Note: the PDK is modified. The flow below ran on ASAP7 with modified .lib files, in which the cells' delays, pin capacitances and power were randomly rescaled. The results are therefore not those of the original ASAP7. The other PDK files (.lef, .gds, wire RC) are unchanged.

<file path="src/rtl/fetch_pkg.sv">
//------------------------------------------------------------------------------
// Module   : fetch_pkg
// Brief    : Shared types and constants for the instruction fetch stage.
// Revision : 1.0 - initial release
//------------------------------------------------------------------------------
`default_nettype none

package fetch_pkg;

    typedef enum logic [1:0] {
        BOOT  = 2'd0,
        RUN   = 2'd1,
        FAULT = 2'd2
    } fetch_state_e;

    localparam logic [31:0] INSTR_BYTES       = 32'd4;
    localparam logic [31:0] DEFAULT_NOP_INSTR = 32'h0000_0013;

    typedef struct packed {
        logic        valid;
        logic [31:0] pc;
        logic [31:0] instr;
        logic [31:0] pc_plus4;
    } if_id_t;

endpackage

`default_nettype wire

</file>
<file path="src/rtl/if_id_register.sv">
//------------------------------------------------------------------------------
// Module   : if_id_register
// Brief    : IF/ID pipeline register with load and squash controls.
// Revision : 1.0 - initial release
//------------------------------------------------------------------------------
`default_nettype none

module if_id_register
    import fetch_pkg::*;
#(
    parameter logic [31:0] NOP_INSTR = DEFAULT_NOP_INSTR
) (
    input  logic   clk,
    input  logic   rst,
    input  logic   load,
    input  logic   squash,
    input  if_id_t d,
    output if_id_t q
);

    if_id_t r_q;

    // Squash only clears valid/instr; pc fields keep their last value.
    always_ff @(posedge clk) begin
        if (rst) begin
            r_q.valid    <= 1'b0;
            r_q.pc       <= 32'd0;
            r_q.instr    <= NOP_INSTR;
            r_q.pc_plus4 <= 32'd0;
        end else if (load) begin
            r_q <= d;
        end else if (squash) begin
            r_q.valid <= 1'b0;
            r_q.instr <= NOP_INSTR;
        end
    end

    assign q = r_q;

endmodule

`default_nettype wire

</file>
<file path="src/rtl/instruction_fetch.sv">
//------------------------------------------------------------------------------
// Module   : instruction_fetch
// Brief    : PC, fetch FSM, IF/ID capture and fetch counter.
// Revision : 1.0 - initial release
//------------------------------------------------------------------------------
`default_nettype none

module instruction_fetch
    import fetch_pkg::*;
#(
    parameter logic [31:0] RESET_PC  = 32'h0000_0000,
    parameter logic [31:0] NOP_INSTR = DEFAULT_NOP_INSTR
) (
    input  logic        clk,
    input  logic        rst,
    output logic [31:0] imem_addr,
    input  logic [31:0] imem_instr,
    input  logic        stall,
    input  logic        flush,
    input  logic        redirect_valid,
    input  logic [31:0] redirect_pc,
    output logic        if_id_valid,
    output logic [31:0] if_id_pc,
    output logic [31:0] if_id_instr,
    output logic [31:0] if_id_pc_plus4,
    output logic        fetch_fault,
    output logic [31:0] fetch_count
);

    fetch_state_e r_state, w_state_next;
    logic [31:0]  r_pc, w_pc_next;
    logic [31:0]  r_count;
    logic         w_load, w_squash, w_count_inc;
    logic [31:0]  w_pc_plus4;
    if_id_t       w_if_id_d, w_if_id_q;

    assign w_pc_plus4 = r_pc + INSTR_BYTES;

    always_ff @(posedge clk) begin
        if (rst) begin
            r_state <= BOOT;
            r_pc    <= RESET_PC;
            r_count <= 32'd0;
        end else begin
            r_state <= w_state_next;
            r_pc    <= w_pc_next;
            if (w_count_inc) r_count <= r_count + 32'd1;
        end
    end

    always_comb begin
        w_state_next = r_state;
        w_pc_next    = r_pc;
        w_load       = 1'b0;
        w_squash     = 1'b0;
        w_count_inc  = 1'b0;
        case (r_state)
            BOOT: w_state_next = RUN;
            RUN: begin
                if (redirect_valid && (redirect_pc[1:0] != 2'b00)) begin
                    w_state_next = FAULT;
                    w_squash     = 1'b1;
                end else if (redirect_valid) begin
                    w_pc_next = redirect_pc;
                    w_squash  = 1'b1;
                end else if (stall) begin
                    w_squash = flush;
                end else if (flush) begin
                    w_pc_next = w_pc_plus4;
                    w_squash  = 1'b1;
                end else begin
                    w_pc_next   = w_pc_plus4;
                    w_load      = 1'b1;
                    w_count_inc = 1'b1;
                end
            end
            FAULT: w_state_next = FAULT;
            default: w_state_next = BOOT;
        endcase
    end

    always_comb begin
        w_if_id_d          = '0;
        w_if_id_d.valid    = 1'b1;
        w_if_id_d.pc       = r_pc;
        w_if_id_d.instr    = imem_instr;
        w_if_id_d.pc_plus4 = w_pc_plus4;
    end

    if_id_register #(
        .NOP_INSTR (NOP_INSTR)
    ) u_if_id (
        .clk    (clk),
        .rst    (rst),
        .load   (w_load),
        .squash (w_squash),
        .d      (w_if_id_d),
        .q      (w_if_id_q)
    );

    assign imem_addr      = r_pc;
    assign if_id_valid    = w_if_id_q.valid;
    assign if_id_pc       = w_if_id_q.pc;
    assign if_id_instr    = w_if_id_q.instr;
    assign if_id_pc_plus4 = w_if_id_q.pc_plus4;
    // The fault flag is the FAULT state itself, so it is sticky until reset.
    assign fetch_fault    = (r_state == FAULT);
    assign fetch_count    = r_count;

endmodule

`default_nettype wire
</file>
<file path="config.mk">
export PLATFORM = asap7
export DESIGN_NAME = instruction_fetch
export DESIGN_NICKNAME = d
export VERILOG_FILES = /design/src/rtl/fetch_pkg.sv /design/src/rtl/if_id_register.sv /design/src/rtl/instruction_fetch.sv
export SDC_FILE = /design/constraint.sdc
export NUM_CORES = 1
export LEC_CHECK = 0
export ABC_CLOCK_PERIOD_IN_PS = 440
export BC_NLDM_LIB_FILES = /design/modified/asap7sc7p5t_AO_RVT_FF_nldm_211120.lib /design/modified/asap7sc7p5t_INVBUF_RVT_FF_nldm_220122.lib /design/modified/asap7sc7p5t_OA_RVT_FF_nldm_211120.lib /design/modified/asap7sc7p5t_SIMPLE_RVT_FF_nldm_211120.lib /design/modified/asap7sc7p5t_SEQ_RVT_FF_nldm_220123.lib
export BUFFER_PORTS_ARGS = -buffer_cell BUFx2_ASAP7_75t_R
export CORE_MARGIN = 2
export CORE_UTILIZATION = 55
export CORNER = BC
export DETAILED_ROUTE_END_ITERATION = 10
export PLACE_DENSITY = 0.79
export SETUP_SLACK_MARGIN = 30.0
export SYNTH_ARGS = -nofsm -noshare
export SYNTH_HDL_FRONTEND = slang
export SYNTH_SLANG_ARGS = --single-unit
</file>
<file path="constraint.sdc">
# times in ps, capacitances in fF
create_clock -name clk -period 440 [get_ports clk]
set_input_delay 22 -clock clk [delete_from_list [all_inputs] [get_ports clk]]
set_output_delay 22 -clock clk [all_outputs]
set_load 2 [all_outputs]
</file>
<file path="asap7_excerpts/config.mk">
# Excerpt of asap7/config.mk
# A value set with ?= is a default, which the design's own settings replace.
export DONT_USE_CELLS          = *x1p*_ASAP7* *xp*_ASAP7*
export DONT_USE_CELLS          += SDF* ICG*
export PLACE_DENSITY ?= 0.60
export MIN_ROUTING_LAYER       ?= M2
export MIN_CLK_ROUTING_LAYER   ?= M4
export MAX_ROUTING_LAYER       ?= M7
</file>
<file path="asap7_excerpts/tech.lef">
# Excerpt of asap7/lef/asap7_tech_1x_201209.lef
LAYER M2
  TYPE ROUTING ;
  DIRECTION HORIZONTAL ;
  WIDTH 0.018 ;
  PITCH 0.045 0.036 ;
END M2
LAYER M3
  TYPE ROUTING ;
  DIRECTION VERTICAL ;
  PITCH 0.036 ;
  WIDTH 0.018 ;
END M3
LAYER M4
  TYPE ROUTING ;
  DIRECTION HORIZONTAL ;
  PITCH 0.048 ;
  WIDTH 0.024 ;
END M4
LAYER M5
  TYPE ROUTING ;
  DIRECTION VERTICAL ;
  PITCH 0.048 ;
  WIDTH 0.024 ;
END M5
LAYER M6
  TYPE ROUTING ;
  DIRECTION HORIZONTAL ;
  PITCH 0.064 ;
  WIDTH 0.032 ;
END M6
LAYER M7
  TYPE ROUTING ;
  DIRECTION VERTICAL ;
  PITCH 0.064 ;
  WIDTH 0.032 ;
  TYPE ROUTING ;
  DIRECTION VERTICAL ;
END M7
# Excerpt of asap7/lef/asap7sc7p5t_28_R_1x_220121a.lef
SITE asap7sc7p5t
  CLASS CORE ;
  SIZE 0.054 BY 0.270 ;
END asap7sc7p5t
</file>
<file path="asap7_excerpts/setRC.tcl">
# Excerpt of asap7/setRC.tcl
# kohm/um and fF/um, for estimates until the routed wires are extracted.
set_layer_rc -layer M2 -resistance 4.62311E-02 -capacitance 1.84542E-01
set_layer_rc -layer M3 -resistance 3.63251E-02 -capacitance 1.53955E-01
set_layer_rc -layer M4 -resistance 2.03083E-02 -capacitance 1.89434E-01
set_layer_rc -layer M5 -resistance 1.93005E-02 -capacitance 1.71593E-01
set_layer_rc -layer M6 -resistance 1.18619E-02 -capacitance 1.76146E-01
set_layer_rc -layer M7 -resistance 1.25311E-02 -capacitance 1.47030E-01
set_wire_rc -signal -resistance 3.23151E-02 -capacitance 1.73323E-01
set_wire_rc -clock -resistance 5.13971E-02 -capacitance 1.44549E-01
</file>
<file path="asap7_excerpts/modified/cells.lib">
/* modified .lib: these are not the original PDK's values */
/* Excerpt of the modified library that the flow read. It holds, for a selection of cell families,
   the type with the most instances after synthesis (run 1). Some cells of the worst setup path
   after layout (run 1) are included. Some of that path's arcs have their delay table, with only the
   index points near the path's slews and loads. The other tables are samples, cut to their first
   index points. All files have the units and conditions of the first. Everything else is left out.
   */
/* /design/modified/asap7sc7p5t_AO_RVT_FF_nldm_211120.lib (modified) */
library (asap7sc7p5t_AO_RVT_FF_nldm_211120) {
  delay_model : table_lookup;
  capacitive_load_unit (1,ff);
  leakage_power_unit : "1pW";
  time_unit : "1ps";
  voltage_unit : "1V";
  nom_voltage : 0.77;
  lu_table_template (delay_template_7x7_x1) {
    variable_1 : input_net_transition;
    variable_2 : total_output_net_capacitance;
  }
  cell (AO21x1_ASAP7_75t_R) {
    area : 0.08748;
    leakage_power () {
      value : 127.944;
    }
    pin (Y) {
      direction : output;
      function : "(A1 * A2) + (B)";
      max_capacitance : 46.08;
    }
    pin (A1) {
      direction : input;
      capacitance : 0.73781;
    }
    pin (A2) {
      direction : input;
      capacitance : 0.754666;
    }
    pin (B) {
      direction : input;
      capacitance : 0.755011;
    }
  }
  cell (AOI21x1_ASAP7_75t_R) {
    area : 0.11664;
    pin (Y) {
      direction : output;
      function : "(!A1 * !B) + (!A2 * !B)";
      max_capacitance : 23.04;
      timing () {
        related_pin : "A2";
        timing_sense : negative_unate;
        timing_type : combinational;
        cell_rise (delay_template_7x7_x1) {
          index_1 ("5, 10, 20");
          index_2 ("0.72, 1.44, 2.88");
          values ( \
            "8.86386, 11.0424, 15.3727", \
            "10.2673, 12.4755, 16.8021", \
            "12.3839, 14.9352, 19.6126" \
          );
        }
      }
    }
    pin (A1) {
      direction : input;
      capacitance : 1.47535;
    }
    pin (A2) {
      direction : input;
      capacitance : 1.29683;
    }
    pin (B) {
      direction : input;
      capacitance : 1.47753;
    }
  }
}
/* /design/modified/asap7sc7p5t_INVBUF_RVT_FF_nldm_220122.lib (modified) */
library (asap7sc7p5t_INVBUF_RVT_FF_nldm_211120) {
  lu_table_template (delay_template_7x7_x1) {
    variable_1 : input_net_transition;
    variable_2 : total_output_net_capacitance;
  }
  power_lut_template (power_template_7x7_x1) {
    variable_1 : input_transition_time;
    variable_2 : total_output_net_capacitance;
  }
  cell (BUFx2_ASAP7_75t_R) {
    area : 0.0729;
    leakage_power () {
      value : 103.505;
    }
    pin (Y) {
      direction : output;
      function : "A";
      max_capacitance : 92.16;
      internal_power () {
        related_pin : "A";
        rise_power (power_template_7x7_x1) {
          index_1 ("5, 10");
          index_2 ("1.44, 2.88");
          values ( \
            "0.274875, 0.287419", \
            "0.266647, 0.27757" \
          );
        }
      }
    }
    pin (A) {
      direction : input;
      capacitance : 0.54819;
    }
  }
  cell (BUFx3_ASAP7_75t_R) {
    area : 0.08748;
    pin (Y) {
      direction : output;
      function : "A";
      max_capacitance : 92.16;
      timing () {
        related_pin : "A";
        timing_sense : positive_unate;
        timing_type : combinational;
        cell_fall (delay_template_7x7_x1) {
          index_1 ("20, 40");
          index_2 ("5.76, 11.52");
          values ( \
            "25.0113, 30.6899", \
            "30.7137, 36.5041" \
          );
        }
      }
    }
    pin (A) {
      direction : input;
      capacitance : 0.658837;
    }
  }
  cell (INVx1_ASAP7_75t_R) {
    area : 0.04374;
    leakage_power () {
      value : 77.3004;
    }
    pin (Y) {
      direction : output;
      function : "!A";
      max_capacitance : 46.08;
      timing () {
        related_pin : "A";
        timing_sense : negative_unate;
        timing_type : combinational;
        cell_rise (delay_template_7x7_x1) {
          index_1 ("5, 10");
          index_2 ("0.72, 1.44, 2.88");
          values ( \
            "8.03097, 11.0846, 17.0642", \
            "10.3164, 13.685, 19.6376" \
          );
        }
      }
    }
    pin (A) {
      direction : input;
      capacitance : 0.820459;
    }
  }
}
/* /design/modified/asap7sc7p5t_OA_RVT_FF_nldm_211120.lib (modified) */
library (asap7sc7p5t_OA_RVT_FF_nldm_211120) {
  lu_table_template (delay_template_7x7_x1) {
    variable_1 : input_net_transition;
    variable_2 : total_output_net_capacitance;
  }
  cell (OA211x2_ASAP7_75t_R) {
    area : 0.11664;
    leakage_power () {
      value : 161.509;
    }
    pin (Y) {
      direction : output;
      function : "(A1 * B * C) + (A2 * B * C)";
      max_capacitance : 92.16;
      timing () {
        related_pin : "A1";
        timing_sense : positive_unate;
        timing_type : combinational;
        cell_rise (delay_template_7x7_x1) {
          index_1 ("5, 10, 20");
          index_2 ("1.44, 2.88, 5.76");
          values ( \
            "26.7154, 30.696, 37.2705", \
            "28.6746, 32.5231, 39.1292", \
            "32.4467, 36.3887, 42.9699" \
          );
        }
      }
    }
    pin (A1) {
      direction : input;
      capacitance : 0.465403;
    }
    pin (A2) {
      direction : input;
      capacitance : 0.49056;
    }
    pin (B) {
      direction : input;
      capacitance : 0.375835;
    }
    pin (C) {
      direction : input;
      capacitance : 0.384644;
    }
  }
}
/* /design/modified/asap7sc7p5t_SIMPLE_RVT_FF_nldm_211120.lib (modified) */
library (asap7sc7p5t_SIMPLE_RVT_FF_nldm_250407) {
  lu_table_template (delay_template_7x7) {
    variable_1 : input_net_transition;
    variable_2 : total_output_net_capacitance;
  }
  power_lut_template (power_template_7x7) {
    variable_1 : input_transition_time;
    variable_2 : total_output_net_capacitance;
  }
  cell (AND3x1_ASAP7_75t_R) {
    area : 0.08748;
    cell_leakage_power : 122.516;
    leakage_power () {
      value : 122.516;
    }
    pin (Y) {
      direction : output;
      function : "(A * B * C)";
      max_capacitance : 46.08;
      timing () {
        related_pin : "A";
        timing_sense : positive_unate;
        timing_type : combinational;
        cell_rise (delay_template_7x7) {
          index_1 ("5, 10");
          index_2 ("0.72, 1.44, 2.88");
          values ( \
            "28.0602, 32.6207, 40.408", \
            "30.2972, 34.8323, 42.6076" \
          );
        }
      }
    }
    pin (A) {
      direction : input;
      capacitance : 0.75132;
    }
    pin (B) {
      direction : input;
      capacitance : 0.704314;
    }
    pin (C) {
      direction : input;
      capacitance : 0.74223;
    }
  }
  cell (NAND2x1_ASAP7_75t_R) {
    area : 0.08748;
    cell_leakage_power : 147.506;
    leakage_power () {
      value : 147.506;
    }
    pin (Y) {
      direction : output;
      function : "(!A) + (!B)";
      max_capacitance : 46.08;
      timing () {
        related_pin : "A";
        timing_sense : negative_unate;
        timing_type : combinational;
        cell_rise (delay_template_7x7) {
          index_1 ("5, 10");
          index_2 ("0.72, 1.44, 2.88");
          values ( \
            "9.61613, 12.0989, 16.9251", \
            "11.6485, 14.1462, 19.0052" \
          );
        }
      }
      internal_power () {
        related_pin : "B";
        rise_power (power_template_7x7) {
          index_1 ("5, 10, 20");
          index_2 ("0.72, 1.44, 2.88");
          values ( \
            "0.207194, 0.22653, 0.244222", \
            "0.188973, 0.205749, 0.225262", \
            "0.182531, 0.192567, 0.206031" \
          );
        }
      }
    }
    pin (A) {
      direction : input;
      capacitance : 1.0574;
    }
    pin (B) {
      direction : input;
      capacitance : 1.05894;
    }
  }
  cell (NOR2x1_ASAP7_75t_R) {
    area : 0.08748;
    cell_leakage_power : 86.6998;
    leakage_power () {
      value : 86.6998;
    }
    pin (Y) {
      direction : output;
      function : "(!A * !B)";
      max_capacitance : 46.08;
      timing () {
        related_pin : "A";
        timing_sense : negative_unate;
        timing_type : combinational;
        cell_rise (delay_template_7x7) {
          index_1 ("5, 10, 20");
          index_2 ("0.72, 1.44");
          values ( \
            "8.51189, 10.8817", \
            "10.0408, 12.4863", \
            "12.0106, 14.9263" \
          );
        }
      }
    }
    pin (A) {
      direction : input;
      capacitance : 0.926024;
    }
    pin (B) {
      direction : input;
      capacitance : 0.938561;
    }
  }
  cell (OR3x1_ASAP7_75t_R) {
    area : 0.08748;
    cell_leakage_power : 131.052;
    leakage_power () {
      value : 131.052;
    }
    pin (Y) {
      direction : output;
      function : "(A) + (B) + (C)";
      max_capacitance : 46.08;
      timing () {
        related_pin : "C";
        timing_sense : positive_unate;
        timing_type : combinational;
        cell_fall (delay_template_7x7) {
          index_1 ("10, 20, 40");
          index_2 ("0.72, 1.44, 2.88");
          values ( \
            "28.2665, 31.7821, 37.6158", \
            "30.5992, 34.0986, 39.9351", \
            "34.0942, 37.7091, 43.7141" \
          );
        }
      }
    }
    pin (A) {
      direction : input;
      capacitance : 0.692917;
    }
    pin (B) {
      direction : input;
      capacitance : 0.649978;
    }
    pin (C) {
      direction : input;
      capacitance : 0.685044;
    }
  }
  cell (OR4x1_ASAP7_75t_R) {
    area : 0.10206;
    pin (Y) {
      direction : output;
      function : "(A) + (B) + (C) + (D)";
      max_capacitance : 46.08;
      timing () {
        related_pin : "A";
        timing_sense : positive_unate;
        timing_type : combinational;
        cell_fall (delay_template_7x7) {
          index_1 ("40, 80, 160");
          index_2 ("1.44, 2.88, 5.76, 11.52");
          values ( \
            "45.6169, 52.1632, 63.144, 82.5215", \
            "55.619, 62.145, 73.2798, 93.0782", \
            "71.3504, 78.0538, 89.2215, 108.916" \
          );
        }
      }
    }
    pin (A) {
      direction : input;
      capacitance : 0.696346;
    }
    pin (B) {
      direction : input;
      capacitance : 0.650464;
    }
    pin (C) {
      direction : input;
      capacitance : 0.649074;
    }
    pin (D) {
      direction : input;
      capacitance : 0.66827;
    }
  }
  cell (OR5x2_ASAP7_75t_R) {
    area : 0.13122;
    pin (Y) {
      direction : output;
      function : "(A) + (B) + (C) + (D) + (E)";
      max_capacitance : 92.16;
      timing () {
        related_pin : "E";
        timing_sense : positive_unate;
        timing_type : combinational;
        cell_fall (delay_template_7x7) {
          index_1 ("20, 40, 80");
          index_2 ("5.76, 11.52");
          values ( \
            "69.014, 81.6757", \
            "72.3649, 85.0327", \
            "77.2949, 90.0848" \
          );
        }
      }
    }
    pin (A) {
      direction : input;
      capacitance : 0.601299;
    }
    pin (B) {
      direction : input;
      capacitance : 0.553896;
    }
    pin (C) {
      direction : input;
      capacitance : 0.551787;
    }
    pin (D) {
      direction : input;
      capacitance : 0.551656;
    }
    pin (E) {
      direction : input;
      capacitance : 0.596147;
    }
  }
  cell (XNOR2x2_ASAP7_75t_R) {
    area : 0.16038;
    cell_leakage_power : 183.694;
    leakage_power () {
      value : 183.694;
    }
    pin (Y) {
      direction : output;
      function : "(A * B) + (!A * !B)";
      max_capacitance : 92.16;
      timing () {
        related_pin : "A";
        timing_sense : non_unate;
        timing_type : combinational;
        cell_rise (delay_template_7x7) {
          index_1 ("5, 10");
          index_2 ("1.44, 2.88");
          values ( \
            "26.1265, 28.9834", \
            "27.5823, 30.446" \
          );
        }
      }
    }
    pin (A) {
      direction : input;
      capacitance : 1.10388;
    }
    pin (B) {
      direction : input;
      capacitance : 1.03463;
    }
  }
}
/* /design/modified/asap7sc7p5t_SEQ_RVT_FF_nldm_220123.lib (modified) */
library (asap7sc7p5t_SEQ_RVT_FF_nldm_220123) {
  lu_table_template (delay_template_7x7) {
    variable_1 : input_net_transition;
    variable_2 : total_output_net_capacitance;
  }
  power_lut_template (passive_power_template_7x1) {
    variable_1 : input_transition_time;
  }
  cell (DFFHQNx1_ASAP7_75t_R) {
    area : 0.2916;
    leakage_power () {
      value : 213.991;
    }
    pin (QN) {
      direction : output;
      function : "IQN";
      max_capacitance : 46.08;
    }
    pin (CLK) {
      direction : input;
      capacitance : 0.647292;
      internal_power () {
        when : "(!D * !QN)";
        fall_power (passive_power_template_7x1) {
          index_1 ("5, 10");
          values ( \
            "0.795632, 0.78921" \
          );
        }
      }
    }
    pin (D) {
      direction : input;
      capacitance : 0.770474;
    }
    ff (IQN,IQNN) {
      clocked_on : "CLK";
      next_state : "!D";
    }
  }
  cell (DFFHQNx2_ASAP7_75t_R) {
    area : 0.30618;
    pin (QN) {
      direction : output;
      function : "IQN";
      max_capacitance : 92.16;
      timing () {
        related_pin : "CLK";
        timing_sense : non_unate;
        timing_type : rising_edge;
        cell_fall (delay_template_7x7) {
          index_1 ("5, 10, 20");
          index_2 ("1.44, 2.88, 5.76");
          values ( \
            "74.2294, 81.8296, 93.9605", \
            "77.1041, 84.6994, 96.8338", \
            "82.1897, 89.7837, 101.917" \
          );
        }
      }
    }
    pin (CLK) {
      direction : input;
      capacitance : 0.647229;
    }
    pin (D) {
      direction : input;
      capacitance : 0.770726;
    }
    ff (IQN,IQNN) {
      clocked_on : "CLK";
      next_state : "!D";
    }
  }
}
</file>
(results with the modified .lib)
# After elaboration in Yosys (flattened, before gate mapping)

Cells that the tools add are included.
W data, S select, Z words.

Flip-flop bits (word level): 163
Bits in latches: 0
Bits in writable memories: 0
Memory bits (read-only): 0
Input port bits: 69
Output and inout bits: 162
Logic and storage cells: 37
Memories: 0

Add/subtract/negate cells: 2
Multipliers: 0
Divide/modulo/power cells: 0
$lt $le $gt $ge: 0
Equal/unequal tests: 4
Shifts and indexed selects: 0
Mux-type cells: 18
Bitwise operators: 1
Reductions and logical operators: 5

Operators with widths:

| operator                | count |
|---|---|
| $mux W32                | 4 |
| $add A32 B1 Y32 const B | 1 |
| $add A32 B3 Y32 const B | 1 |
| $mux W1                 | 12 |
| $pmux W2 S3             | 1 |
| $reduce_bool A2 Y1      | 2 |
| $reduce_and A3 Y1       | 1 |
| $eq A2 B1 Y1 const B    | 1 |
| $eq A2 B2 Y1 const B    | 1 |
| $logic_not A2 Y1        | 1 |
| $mux W2                 | 1 |
| $ne A2 B1 Y1 const B    | 1 |
| $ne A2 B2 Y1 const B    | 1 |
| $logic_and A1 B1 Y1     | 1 |
| $not A1 Y1              | 1 |

# Logic depth before layout (Yosys ltp)

Gate-level depths: netlist (run 1).

Depth after elaboration: 7
Gate-level depth with buffers: 9
Depth with buffers taken out: 5

# Cells and area by module

A second synthesis (run 1) with hierarchy kept.

Cell total of the unflattened synthesis: 1131
Area, all modules: 130.958 um2

Modules (own cells, without submodules):

| module            | instances | cells each | area each (um2) | sequential area each (um2) |
|---|---|---|---|---|
| instruction_fetch | 1         | 572        | 66.470          | 19.246 |
| if_id_register    | 1         | 559        | 64.487          | 28.285 |

# Least setup slack after synthesis (run 1)

OpenSTA, ideal clock, no wires.

Kind: register to register
Start point: register r_count[2], in the netlist fetch_count[2]
End point: register r_count[30], in the netlist fetch_count[30]
Setup time: 28.1 ps
Arrival time: 329.5 ps
Data required time: 411.9 ps
Slack: 82.4 ps
Cell stages (with the launch flop): 8
Buffers on the path: 2
Period minus slack after synthesis: 357.6 ps
Cells stage by stage: DFFHQNx1 > OR4x1 > OR5x1 > BUFx3 > OR3x1 > OAI21x1 > OA211x2 > BUFx2

Word-level cells in the longest chain between the ends: 1

RTL lines:

| item                   | line                    | source |
|---|---|---|
| from (decl)            | instruction_fetch.sv:32 | `logic [31:0] r_count;` |
| from (signal assigned) | instruction_fetch.sv:47 | `if (w_count_inc) r_count <= r_count + 32'd1;` |
| $add A32 B1 Y32        | instruction_fetch.sv:47 |  |

Every way passes these cells.
A chain may end at the register's enable or synchronous reset.

# Final worst setup path (run 1)

Start point: register r_count[2], in the netlist fetch_count[2]
End point: register r_count[27], in the netlist fetch_count[27]

The elaborated chain is that of the path after synthesis.

# The excerpt's cells in the synthesized netlist (run 1)

Cells by type:

| library cell                  | count | area (um2) |
|---|---|---|
| INVx1                         | 164   | 7.173 |
| DFFHQNx1                      | 161   | 46.948 |
| BUFx2                         | 145   | 10.570 |
| NAND2x1                       | 100   | 8.748 |
| OA211x2                       | 61    | 7.115 |
| OR3x1                         | 50    | 4.374 |
| NOR2x1                        | 48    | 4.199 |
| AO21x1                        | 40    | 3.499 |
| AOI21x1                       | 28    | 3.266 |
| AND3x1                        | 28    | 2.449 |
| OR4x1                         | 21    | 2.143 |
| XNOR2x2                       | 19    | 3.047 |
| BUFx3                         | 15    | 1.312 |
| types not in the excerpt (28) | 195   | 23.138 |
| total                         | 1075  | 127.983 |

# Cell delays on the worst setup path of the routed design (run 1)

Loads are pin plus wire capacitance. Wire resistance can move a delay away from a plain table lookup.

Kind: register to register
Clock arrival at the launching flip-flop: 76.2 ps

Arcs:

| library cell | pins      | edge in and out | wire delay to the input (ps) | slew at the input (ps) | fanout | output load (fF) | arc delay (ps) |
|---|---|---|---|---|---|---|---|
| DFFHQNx2     | CLK to QN | rise to fall    | 0.0                          | 17.5                   | 6      | 4.93             | 97.0 |
| OR4x1        | A to Y    | fall to fall    | 0.2                          | 51.1                   | 5      | 4.00             | 59.0 |
| OR5x2        | E to Y    | fall to fall    | 0.4                          | 38.6                   | 12     | 9.42             | 79.5 |
| OR4x1        | B to Y    | fall to fall    | 1.2                          | 51.8                   | 4      | 3.66             | 58.1 |
| BUFx3        | A to Y    | fall to fall    | 0.1                          | 36.2                   | 11     | 10.12            | 32.8 |
| OR3x1        | C to Y    | fall to fall    | 2.5                          | 27.5                   | 1      | 1.46             | 35.5 |
| AOI21x1      | A2 to Y   | fall to rise    | 0.2                          | 17.7                   | 1      | 1.08             | 13.1 |

Arrival time: 455.9 ps
Data required time: 493.3 ps
Slack: 37.4 ps

(results with the modified .lib)
==> results of run 1 <==
[kinds of logic (layout without fill, tap and decap cells)]
logic type | Yosys count | in the layout | synth area share (%)
and+or+nand+nor | 338 | 338 | 24.79
buffers and inverters | 335 | 615 | 15.82
DFF | 161 | 161 | 36.68
AOI/OAI and AO/OA | 221 | 221 | 20.19
xor gates and xnor gates | 20 | 20 | 2.518
[worst max-delay path, stage by stage, from the launching register on]
cell and delay, ps:
DFFHQNx2 97, OR4x1 59, OR5x2 80, OR4x1 58, BUFx3 33, OR3x1 35, AOI21x1 13
[worst min path at each step]
stage                     slack (ps)            end  cells past startpoint
after CTS                        0.4   imem_addr[6]                      6
after floorplan                   22  u_if_id.q[32]                      2
after global placement            38  u_if_id.q[36]                      3
final                             -2  u_if_id.q[26]                      3
after detailed placement          38  u_if_id.q[36]                      3
after global routing             0.1  imem_addr[16]                      5
[synth_stat cells (21+ instances only)]
cell type	instances	area [um2]
AND2x2	26	2.274
AND3x1	28	2.449
AO21x1	40	3.499
AOI21x1	28	3.266
BUFx2	145	10.57
DFFHQNx1	161	46.95
INVx1	164	7.173
NAND2x1	100	8.748
NOR2x1	48	4.199
OA211x2	61	7.115
OA21x2	44	4.491
OR3x1	50	4.374
OR4x1	21	2.143
[cell type report]
type                       instances  share of cell area, %
clock buffer                      24                  3.378
clock inverter                     8                 0.6362
multi-input combinational        579                  39.03
timing repair buffer             415                  19.99
inverter                         168                  4.772
tap                              110                  2.058
sequential                       161                  30.14
[per-stage QoR]
step           total power, mW  std cells
4_1_cts                  1.523       1464
2_1_floorplan           0.7831       1075
3_5_place_dp            0.8156       1285
3_3_place_gp            0.8128       1284
6_report                 1.520       1465
5_1_grt                  1.548       1465
[layer usage]
metal	vias to the layer above	routed length, um	GRT usage [%]
M1	3998	-	-
M2	5362	1116	21.96
M3	717	1524	20.40
M4	139	401	4.318
M5	0	171	3.361
M6	0	0	0
M7	-	0	0
[power by group through the flow]
stage | clock network (mW) | registers [mW] | logic [mW]
3_5_place_dp | 0 | 0.657 | 0.159
6_report | 0.697 | 0.634 | 0.189
2_1_floorplan | 0 | 0.654 | 0.129
3_3_place_gp | 0 | 0.656 | 0.156
4_1_cts | 0.700 | 0.635 | 0.188
5_1_grt | 0.716 | 0.635 | 0.197
[state kept, by name, indices dropped and copies added (netlist names)]
register,count
fetch_count,32
imem_addr,32
r_state,2
u_if_id.q,95
[timing repair]
item / 4_1_cts / 5_1_grt
hold buffers: 147 / 1
hold endpoints to repair: 56 / 1
endpoints found under the setup margin: 5 / 5
gates resized for setup: 1 / 1
==> impl_results.rst, run 1 <==
.. list-table::
   :header-rows: 1

   * - Metric
     - Value
   * - Clk sink count
     - around 160
   * - Critical Path End
     - fetch_count[27]
   * - Pre-Repair DR Iteration Count
     - 4
   * - Reg-to-reg endpoint
     - fetch_count[27]
   * - Unrepaired setup endpoints after global routing
     - no
   * - Total number of nets in the final design
     - around 1400
   * - Syn nets
     - 1144
   * - Sequential fraction of design power
     - 41.7%
   * - Worst slack at placement
     - 41.01 ps
   * - Period minus WS final
     - just over 400 ps
   * - Post-detailed-route via-to-cell ratio
     - 6.973
   * - Reg2Reg Launch Point
     - fetch_count[2]
   * - Max Fclk
     - 2484 MHz
   * - Post-synthesis sequential element count
     - 161
   * - Result of the run
     - finished with violations
   * - Area of all sequential standard cells
     - between 40 and 50 um2
   * - Peak supply drop
     - ~3.6 mV
   * - Via count of the first global-routing pass
     - 9370
   * - Wire length per cell after detailed routing
     - ~2.2 um
   * - Worst max-slew margin expressed relative to the limit
     - between 40% and 50%
   * - Leakage dissipation
     - roughly 160 nW
   * - DIE WIDTH
     - 19.25 um
   * - Design internal power
     - 1.148 mW
   * - Final core utilization
     - about 69%
   * - Core area
     - 225.3 um2
   * - Area growth from synthesis to final layout
     - 21.76%
   * - Count of unique library cells instantiated by Yosys
     - 41
   * - Post-route DRC
     - 0
   * - Part of the total power dissipated in the clock network
     - 45.9%
   * - Sw Ratio
     - roughly a quarter
   * - Number of buffers inserted by port buffering
     - 230
   * - Final Hold Slack
     - -2.081 ps
   * - First DRT Iteration DRCs
     - roughly 170
   * - CTS root buffer
     - BUFx4
   * - Critical path data required time
     - about 490 ps
   * - Async SR Flop Fraction
     - 0%
   * - Power density normalized to cell area
     - approximately 10000 nW/um2
   * - Instance count of the mapped netlist
     - 1075
   * - Seq/Total Area, Yosys
     - approximately 37%
   * - Post-layout worst setup margin
     - 37.37 ps
   * - Worst setup skew after layout
     - between 6 and 7 ps
   * - Global route total overflow
     - 0
   * - Total non-filler cell area in the finished layout
     - roughly 160 um2
   * - Bufs on Longest Clock Path
     - 2
   * - Path type of the worst setup path
     - reg2reg
   * - Placed cell area
     - around 140 um2
   * - Kind of end point of the critical path
     - register
   * - Final setup violation count
     - 0
   * - Overall global routing resource usage
     - 10.25%
   * - Post-Synthesis Cell Area
     - around 130 um2
   * - Hold/Removal Path Class
     - in2reg
   * - Max-capacitance violation count
     - 0
   * - Worst reg-to-reg path cell count
     - 6
   * - Sum of negative setup slack
     - 0 ps
   * - CTS tree
     - done
   * - Insertion delay of the later-clocked pin in the worst-skew pair
     - 76 ps
   * - Post-CTS setup buffer count
     - 0
   * - Primary FF master, synth
     - DFFHQNx1
   * - Maximum number of pins on one net before global-route repair
     - just under 70
   * - Slew at the pin with the worst max-slew slack
     - between 150 and 200 ps
   * - Endpoints failing hold
     - 3
   * - Most common cell after layout, fill and taps aside
     - BUFx2
   * - RePlAce Congestion
     - ~0.57
   * - Die Footprint
     - between 300 and 400 um2
   * - Clock Pin Slew Worst Setup and Hold Paths
     - around 18 ps
   * - Count of yosys warnings during synthesis
     - 1
   * - Commonest cells after routing, fill and taps aside
     - BUFx2 (378), INVx1 (163), DFFHQNx1 (160), NAND2x1 (100), OA211x2 (61)
   * - First-pass GRT wire length
     - about 4900 um
   * - Vertical die dimension
     - 19.25 um
   * - Total detailed-routing wirelength
     - 3214 um
   * - Combined area of the multi-input logic cells
     - just over 60 um2
   * - I/O pin count
     - roughly 230
   * - Worst reg-to-reg setup slack
     - roughly 37 ps
   * - Diodes inserted
     - 0
   * - Critical path arrival
     - 456 ps
   * - Number of cell rows
     - 55
   * - Layout cell share with drive strength beyond 1
     - between 40% and 50%
   * - Max-slew violations
     - 0
   * - Total via count in the routed design
     - 10220
   * - Startpoint kind of the worst setup timing path
     - register
   * - Fraction of power consumed by combinational cells
     - around an eighth
   * - Placed wire-length estimate
     - roughly 2200 um
   * - Post-synthesis average cell area
     - between 0.1 and 0.15 um2
   * - Starting density of the core
     - 56.80%
   * - Layout filler cell count
     - 1139
   * - Critical path origin
     - fetch_count[2]
   * - Critical hold path startpoint
     - rst
   * - Ratio of final minimum period to clock period
     - 91.51%
   * - Critical path peak fanout
     - 12
   * - Remaining number of nets flagged by the antenna check after routing
     - 0
   * - H-Tree Level Count
     - 4
   * - Number of buffers created by CTS
     - 17
   * - Violated checks
     - hold timing
   * - Sw Pwr
     - around 0.37 mW
Power figures use the tool's default switching activity.
==> run 2: changes to the inputs <==
- CORE_UTILIZATION: 55 -> 45
- PLACE_DENSITY: 0.79 -> 0.67
(results with the modified .lib)
==> impl_results.rst, run 2 (same netlist as run 1, synthesis figures left out) <==
.. list-table::
   :header-rows: 1

   * - Metric
     - Value
   * - Result of the run
     - complete, no violations
   * - Number of buffers and inverters on the critical path
     - 1 (unchanged)
   * - Unrepaired setup endpoints after global routing
     - no
   * - RePlAce Congestion
     - 0.5594 (-1.6%)
   * - Sum of negative setup slack
     - 0 ps (unchanged)
   * - Path type of the worst setup path
     - reg2reg
   * - Peak supply drop
     - 4.320 mV (+19%)
   * - Hold path endpoint
     - u_if_id.q[62]
   * - Layout cell share with drive strength beyond 1
     - 47.17% (+0.23 points)
   * - Sw Ratio
     - 23.66% (-0.81 points)
   * - Post-route DRC
     - 0 (unchanged)
   * - Bufs on Longest Clock Path
     - 2 (unchanged)
   * - Number of buffers inserted by port buffering
     - 230 (unchanged)
   * - Maximum number of pins on one net before global-route repair
     - 68 (unchanged)
   * - Routed length on M2
     - 1215 um (+8.9%)
   * - Number of cell rows
     - 61 (+11%)
   * - Critical hold path startpoint
     - rst
   * - Sequential fraction of design power
     - 39.8% (-1.9 points)
   * - DIE WIDTH
     - 20.86 um (+8.4%)
   * - Vertical die dimension
     - 20.86 um (+8.4%)
   * - Pre-Repair DR Iteration Count
     - 4 (unchanged)
   * - Ratio of final minimum period to clock period
     - 91.34% (-0.16 points)
   * - Fraction of power consumed by combinational cells
     - 12.0% (-0.4 points)
   * - Slew at the pin with the worst max-slew slack
     - 161.9 ps (-14.36 ps)
   * - WL M3
     - 1529 um (+0.33%)
   * - Core area
     - 276.6 um2 (+23%)
   * - Endpoints failing hold
     - 0 (-3)
   * - Clk sink count
     - 161 (unchanged)
   * - Total detailed-routing wirelength
     - 3314 um (+3.1%)
   * - Reg2Reg Launch Point
     - fetch_count[2]
   * - Cell repeated most along the worst path
     - OR4x1
   * - Sw Pwr
     - 0.3767 mW (+1.2%)
   * - Number of buffers created by CTS
     - 17 (unchanged)
   * - Hold/Removal Path Class
     - in2reg
   * - Critical path data required time
     - 491 ps (-2 ps)
   * - Via count of the first global-routing pass
     - 9285 (-0.91%)
   * - Worst reg-to-reg setup slack
     - 38 ps (about the same)
   * - Cell-by-cell trace of the critical path
     - OR4x1, OR5x2, OR4x1, BUFx3, OR3x1, AOI21x1
   * - Highest cell delay on the worst timing path
     - 96 ps (about the same)
   * - Leakage dissipation
     - 158.9 nW (+0.71%)
   * - Overall global routing resource usage
     - 8.988% (-1.3 points)
   * - CTS tree
     - done
   * - Worst setup skew after layout
     - 4.848 ps (-1.730 ps)
   * - Diodes inserted
     - 0 (unchanged)
   * - Most common cell after layout, fill and taps aside
     - BUFx2
   * - Wire length per cell after detailed routing
     - 2.235 um (+1.9%)
   * - Critical path peak fanout
     - 12 (unchanged)
   * - Placed cell area
     - 139.2 um2 (+0.29%)
   * - Max reg flops
     - 95 (unchanged)
   * - Max-capacitance violation count
     - 0 (unchanged)
   * - Starting density of the core
     - 46.27% (-11 points)
   * - Total number of nets in the final design
     - 1418 (+0.50%)
   * - Worst reg-to-reg path cell count
     - 6 (unchanged)
   * - Kind of end point of the critical path
     - register
   * - Total via count in the routed design
     - 10140 (-0.70%)
   * - Commonest cells after routing, fill and taps aside
     - BUFx2 (383), INVx1 (163), DFFHQNx1 (160), NAND2x1 (100), OA211x2 (61)
   * - First-pass GRT wire length
     - 5031 um (+2.3%)
   * - I/O pin count
     - 231 (unchanged)
   * - Design internal power
     - 1.215 mW (+5.8%)
   * - Placed wire-length estimate
     - 2334 um (+4.7%)
   * - Worst max-slew margin expressed relative to the limit
     - 49.39% (+4.5 points)
   * - Post-detailed-route via-to-cell ratio
     - 6.840 (-1.9%)
   * - Critical path arrival
     - 453 ps (-3 ps)
   * - Reg-to-reg endpoint
     - fetch_count[26]
   * - Max Fclk
     - 2488 MHz (+0.18%)
   * - Max-slew violations
     - 0 (unchanged)
   * - Clock Pin Slew Worst Setup and Hold Paths
     - 17 ps (about the same)
   * - Cell family with most CP delay
     - simple AND/OR/NAND/NOR gates
   * - Global route total overflow
     - 0 (unchanged)
   * - Period minus WS final
     - 401.9 ps (-0.7220 ps)
   * - H-Tree Level Count
     - 4 (unchanged)
   * - First DRT Iteration DRCs
     - 233 (+40%)
   * - Part of the total power dissipated in the clock network
     - 48.2% (+2.3 points)
   * - Insertion delay of the later-clocked pin in the worst-skew pair
     - 76 ps (about the same)
   * - Total non-filler cell area in the finished layout
     - 157.0 um2 (+0.78%)
   * - Startpoint kind of the worst setup timing path
     - register
   * - CTS root buffer
     - BUFx4
   * - Die Footprint
     - 435.3 um2 (+17%)
   * - Hold Crit Depth
     - 3 (unchanged)
   * - Slowest library cell on the worst path
     - DFFHQNx2
   * - Area growth from synthesis to final layout
     - 22.70%
   * - Remaining number of nets flagged by the antenna check after routing
     - 0 (unchanged)
   * - DR WL M4
     - 399 um (-0.50%)
   * - Final setup violation count
     - 0 (unchanged)
   * - Power density normalized to cell area
     - 10140 nW/um2 (+3.9%)
==> run 2: changes by cell type in the layout (fill, tap and decap cells not counted), sizes merged <==
cell	before	now
BUF	439	446
CKINVDC	1	0
==> run 2: worst max-delay path by stage <==
stage	start	slack, ps	cells past startpoint	end
after detailed placement	fetch_count[2]	42	6	fetch_count[27]
after global routing	fetch_count[2]	30	6	fetch_count[26]
after global placement	fetch_count[2]	47	6	fetch_count[27]
after floorplan	fetch_count[2]	82	7	fetch_count[30]
final	fetch_count[2]	38	6	fetch_count[26]
after CTS	fetch_count[2]	39	6	fetch_count[29]
==> run 2: power by group through the flow <==
| stage | combinational (mW) | clock, mW | sequential (mW) |
|---|---|---|---|
| after global routing | 0.200 | 0.788 | 0.634 |
| after global placement | 0.159 | 0 | 0.656 |
| after floorplan | 0.129 | 0 | 0.654 |
| after detailed placement | 0.162 | 0 | 0.656 |
| final | 0.191 | 0.767 | 0.634 |
| after CTS | 0.192 | 0.772 | 0.634 |
==> run 2: cell type report <==
| class | count | area, um2 |
|---|---|---|
| clock buffer | 24 | 6.022 |
| timing repair buffer | 422 | 31.57 |
| tap | 122 | 3.558 |
| fill | 1446 | 119.6 |
| multi-input combinational | 579 | 60.83 |
| clock inverter | 7 | 0.6707 |
| sequential | 161 | 46.96 |
| inverter | 168 | 7.436 |
==> run 2: timing repair <==
action | 4_1_cts | 5_1_grt
setup buffers | 0 | 0
hold buffers | 152 | 1
hold endpoints to repair | 56 | 1
cloned | 0 | 0
resized for setup | 1 | 1
endpoints found under the setup margin | 5 | 5
==> run 2: tightest hold or removal path, stage by stage <==
cell and delay, ps:
BUFx2 16, BUFx6f 38, NOR2x1 23
==> run 2: per-stage QoR <==
stage | setup WS, ps | cells | total power, mW | util, % | hold slack (ps)
after floorplan | 82.42 | 1075 | 0.7831 | - | 22.03
after global placement | 46.84 | 1298 | 0.8149 | 50.22 | 37.90
after detailed placement | 41.96 | 1299 | 0.8178 | 50.31 | 38.28
after CTS | 38.73 | 1482 | 1.598 | 56.74 | 0.02301
after global routing | 30.08 | 1483 | 1.622 | 56.78 | 0.7600
final | 38.09 | 1483 | 1.592 | 56.78 | 2.122
==> run 2: routing by layer <==
metal  up-vias  track usage, %  part of all wire (%)
M7           -               0                     0
M6           0               0                     0
M5           2           3.192                   5.1
M4         146           4.033                    12
M3         666           17.40                    46
M2        5319           19.43                    37
M1        4011               -                     -
==> run 3: changes to the inputs <==
- CTS_CLUSTER_SIZE: not set -> 12
- PLACE_DENSITY: 0.67 -> 0.66
- SKIP_CTS_REPAIR_TIMING: not set -> 1
- SYNTH_HIERARCHICAL: not set -> 1
- SYNTH_MINIMUM_KEEP_SIZE: not set -> 0
(results with the modified .lib)
==> impl_results.rst, run 3 <==
.. list-table::
   :header-rows: 1

   * - Metric
     - Value
   * - Result of the run
     - complete, no violations
   * - Vertical die dimension
     - 21.06 um (+0.93%)
   * - Number of cell rows
     - 62 (+1.6%)
   * - Clock Pin Slew Worst Setup and Hold Paths
     - 20 ps (+3 ps)
   * - Max-capacitance violation count
     - 0 (unchanged)
   * - Number of buffers created by CTS
     - 17 (unchanged)
   * - H-Tree Level Count
     - 4 (unchanged)
   * - Bufs on Longest Clock Path
     - 2 (unchanged)
   * - Power density normalized to cell area
     - 9529 nW/um2 (-6.0%)
   * - Sum of negative setup slack
     - 0 ps (unchanged)
   * - Seq/Total Area, Yosys
     - 36.29% (-0.39 points)
   * - Endpoints failing hold
     - 0 (unchanged)
   * - Worst reg-to-reg path cell count
     - 5 (-1)
   * - Kind of end point of the critical path
     - register
   * - Syn nets
     - 1200 (+4.9%)
   * - Total via count in the routed design
     - 10760 (+6.0%)
   * - Area of all sequential standard cells
     - 47.56 um2 (+1.3%)
   * - Peak supply drop
     - 5.219 mV (+21%)
   * - Primary FF master, synth
     - DFFHQNx1
   * - Post-detailed-route via-to-cell ratio
     - 6.726 (-1.7%)
   * - Instance count of the mapped netlist
     - 1131 (+5.2%)
   * - First DRT Iteration DRCs
     - 248 (+6.4%)
   * - I/O pin count
     - 231 (unchanged)
   * - Final setup violation count
     - 0 (unchanged)
   * - Critical path origin
     - r_state[1]
   * - Total detailed-routing wirelength
     - 3403 um (+2.7%)
   * - Critical path arrival
     - 471 ps (+18 ps)
   * - Unrepaired setup endpoints after global routing
     - no
   * - Path type of the worst setup path
     - reg2reg
   * - Worst max-slew margin expressed relative to the limit
     - 17.80% (-32 points)
   * - Combined area of the multi-input logic cells
     - 60.07 um2 (-1.2%)
   * - Ratio of final minimum period to clock period
     - 95.27% (+3.9 points)
   * - Critical Path End
     - u_if_id/q[17]
   * - Worst slack at placement
     - 37.08 ps (-4.873 ps)
   * - RePlAce Congestion
     - 0.5640 (+0.82%)
   * - CTS tree
     - done
   * - Post-layout worst setup margin
     - 20.80 ps (-17.29 ps)
   * - Post-synthesis sequential element count
     - 163 (+1.2%)
   * - Critical path data required time
     - 492 ps (about the same)
   * - Diodes inserted
     - 0 (unchanged)
   * - Clk sink count
     - 163 (+1.2%)
   * - Layout cell share with drive strength beyond 1
     - 44.07% (-3.1 points)
   * - CTS root buffer
     - BUFx4
   * - Commonest cells after routing, fill and taps aside
     - BUFx2 (428), INVx1 (240), DFFHQNx1 (161), NAND2x1 (85), OA211x2 (73)
   * - Post-synthesis average cell area
     - 0.1158 um2 (-2.7%)
   * - Total number of nets in the final design
     - 1532 (+8.0%)
   * - Hold/Removal Path Class
     - in2reg
   * - Area growth from synthesis to final layout
     - 23.94%
   * - Max Fclk
     - 2386 MHz (-4.1%)
   * - Cell types with the highest counts after synthesis
     - INVx1 (241), DFFHQNx1 (163), BUFx2 (95)
   * - Most common cell after layout, fill and taps aside
     - BUFx2
   * - Core area
     - 283.8 um2 (+2.6%)
   * - Maximum number of pins on one net before global-route repair
     - 102 (+50%)
   * - Pre-Repair DR Iteration Count
     - 4 (unchanged)
   * - Layout filler cell count
     - 1524 (+5.4%)
   * - Via count of the first global-routing pass
     - 8640 (-6.9%)
   * - Count of unique library cells instantiated by Yosys
     - 37 (-9.8%)
   * - Biggest area consumer among synthesized cells
     - DFFHQNx1
   * - DIE WIDTH
     - 21.06 um (+0.93%)
   * - Starting density of the core
     - 46.14% (-0.13 points)
   * - Global route total overflow
     - 0 (unchanged)
   * - Worst setup skew after layout
     - 5.994 ps (+1.145 ps)
   * - Reg-to-reg endpoint
     - u_if_id/q[17]
   * - Async SR Flop Fraction
     - 0% (unchanged)
   * - Reg2Reg Launch Point
     - r_state[1]
   * - Placed wire-length estimate
     - 2396 um (+2.6%)
   * - Post-Synthesis Cell Area
     - 131.0 um2 (+2.3%)
   * - Count of yosys warnings during synthesis
     - 33 (+32)
   * - Top-count cell post-synth
     - INVx1
   * - Critical path peak fanout
     - 101 (+89)
   * - Startpoint kind of the worst setup timing path
     - register
   * - Period minus WS final
     - 419.2 ps (+17.29 ps)
   * - First-pass GRT wire length
     - 4713 um (-6.3%)
   * - Area contributors post-synth
     - DFFHQNx1 (36%), INVx1 (8.0%), OA211x2 (6.5%), NAND2x1 (5.7%), BUFx2 (5.3%)
   * - Number of buffers inserted by port buffering
     - 230 (unchanged)
   * - Worst reg-to-reg setup slack
     - 21 ps (-17 ps)
   * - Leakage dissipation
     - 163.3 nW (+2.8%)
   * - Overall global routing resource usage
     - 8.418% (-0.57 points)
   * - Wire length per cell after detailed routing
     - 2.128 um (-4.8%)
   * - Die Footprint
     - 443.5 um2 (+1.9%)
   * - Share of the synthesized area in the top cell type
     - 36.29% (-0.39 points)
   * - Insertion delay of the later-clocked pin in the worst-skew pair
     - 76 ps (about the same)
   * - Post-route DRC
     - 0 (unchanged)
   * - Max-slew violations
     - 0 (unchanged)
   * - Max reg flops
     - 97 (+2.1%)
   * - Slew at the pin with the worst max-slew slack
     - 263.1 ps (+101.1 ps)
   * - Remaining number of nets flagged by the antenna check after routing
     - 0 (unchanged)
## run 3: cell count changes in the layout (fill, tap and decap cells not counted), sizes merged, moves of 6 or more
cell,change
OA211,+12
NOR2,+16
AO21,+15
AO32,+31
OR4,+7
BUF,+37
INV,+77
NAND2,-14
OAI21,-6
OA21,-31
AOI21,-7
## run 3: layout make-up
class	count	area share [%]
Multi-Input combinational cell	576	37.01
Sequential cell	163	29.30
Timing Repair Buffer	460	21.06
Inverter	244	6.656
Clock buffer	23	3.261
Tap cell	124	2.228
Clock inverter	8	0.4581
Tie cell	1	0.02695
## run 3: worst max-delay path, stage by stage, from the launching register on
cell,delay [ps]
DFFHQNx2,95
INVx2,21
OR5x2,73
INVx6,23
BUFx6f,38
OA211x2,63
## run 3: power breakdown
part / leakage (nW) / total, mW / switching, mW / internal [mW]
clock network: 7.50 / 0.704 / 0.270 / 0.434
logic: 118 / 0.200 / 0.0974 / 0.102
registers: 38.0 / 0.643 / 0.0114 / 0.631
total: 163 / 1.55 / 0.379 / 1.17
## run 3: per-layer routing
layer  wire length, um  global-route usage (%)  vias up
M5                 209                   3.357        2
M3                1602                   15.95      729
M1                   -                       -     4296
M7                   0                       0        -
M6                   0                       0        2
M4                 381                   3.634      179
M2                1208                   18.34     5547
## run 3: cell families after synthesis
group,synth area share (%)
simple gates,23.67
compound gates,19.33
flops,36.29
xor+xnor,2.817
other cells,0.03340
buf+inv,17.86
## run 3: how the worst min path moves through the flow
stage / from / endpoint / slack [ps] / cells after the start
floorplan: rst / u_if_id/q[32] / 19 / 1
global placement: imem_instr[14] / u_if_id/q[46] / 38 / 2
detailed placement: imem_instr[31] / u_if_id/q[63] / 38 / 2
CTS: imem_instr[6] / u_if_id/q[38] / -49 / 2
global route: redirect_pc[3] / imem_addr[3] / 1 / 6
finish: redirect_pc[3] / imem_addr[3] / 3 / 6
## run 3: through the flow
step	area [um2]	cells	hold slack [ps]	utilization (%)	power, mW
global placement	141.3	1364	38.02	49.77	0.8229
global route	162.3	1599	1.278	57.18	1.578
detailed placement	141.3	1364	38.26	49.77	0.8231
floorplan	131.0	1131	19.07	-	0.7899
finish	162.3	1599	3.118	57.18	1.547
CTS	147.3	1395	-49.02	51.90	1.512
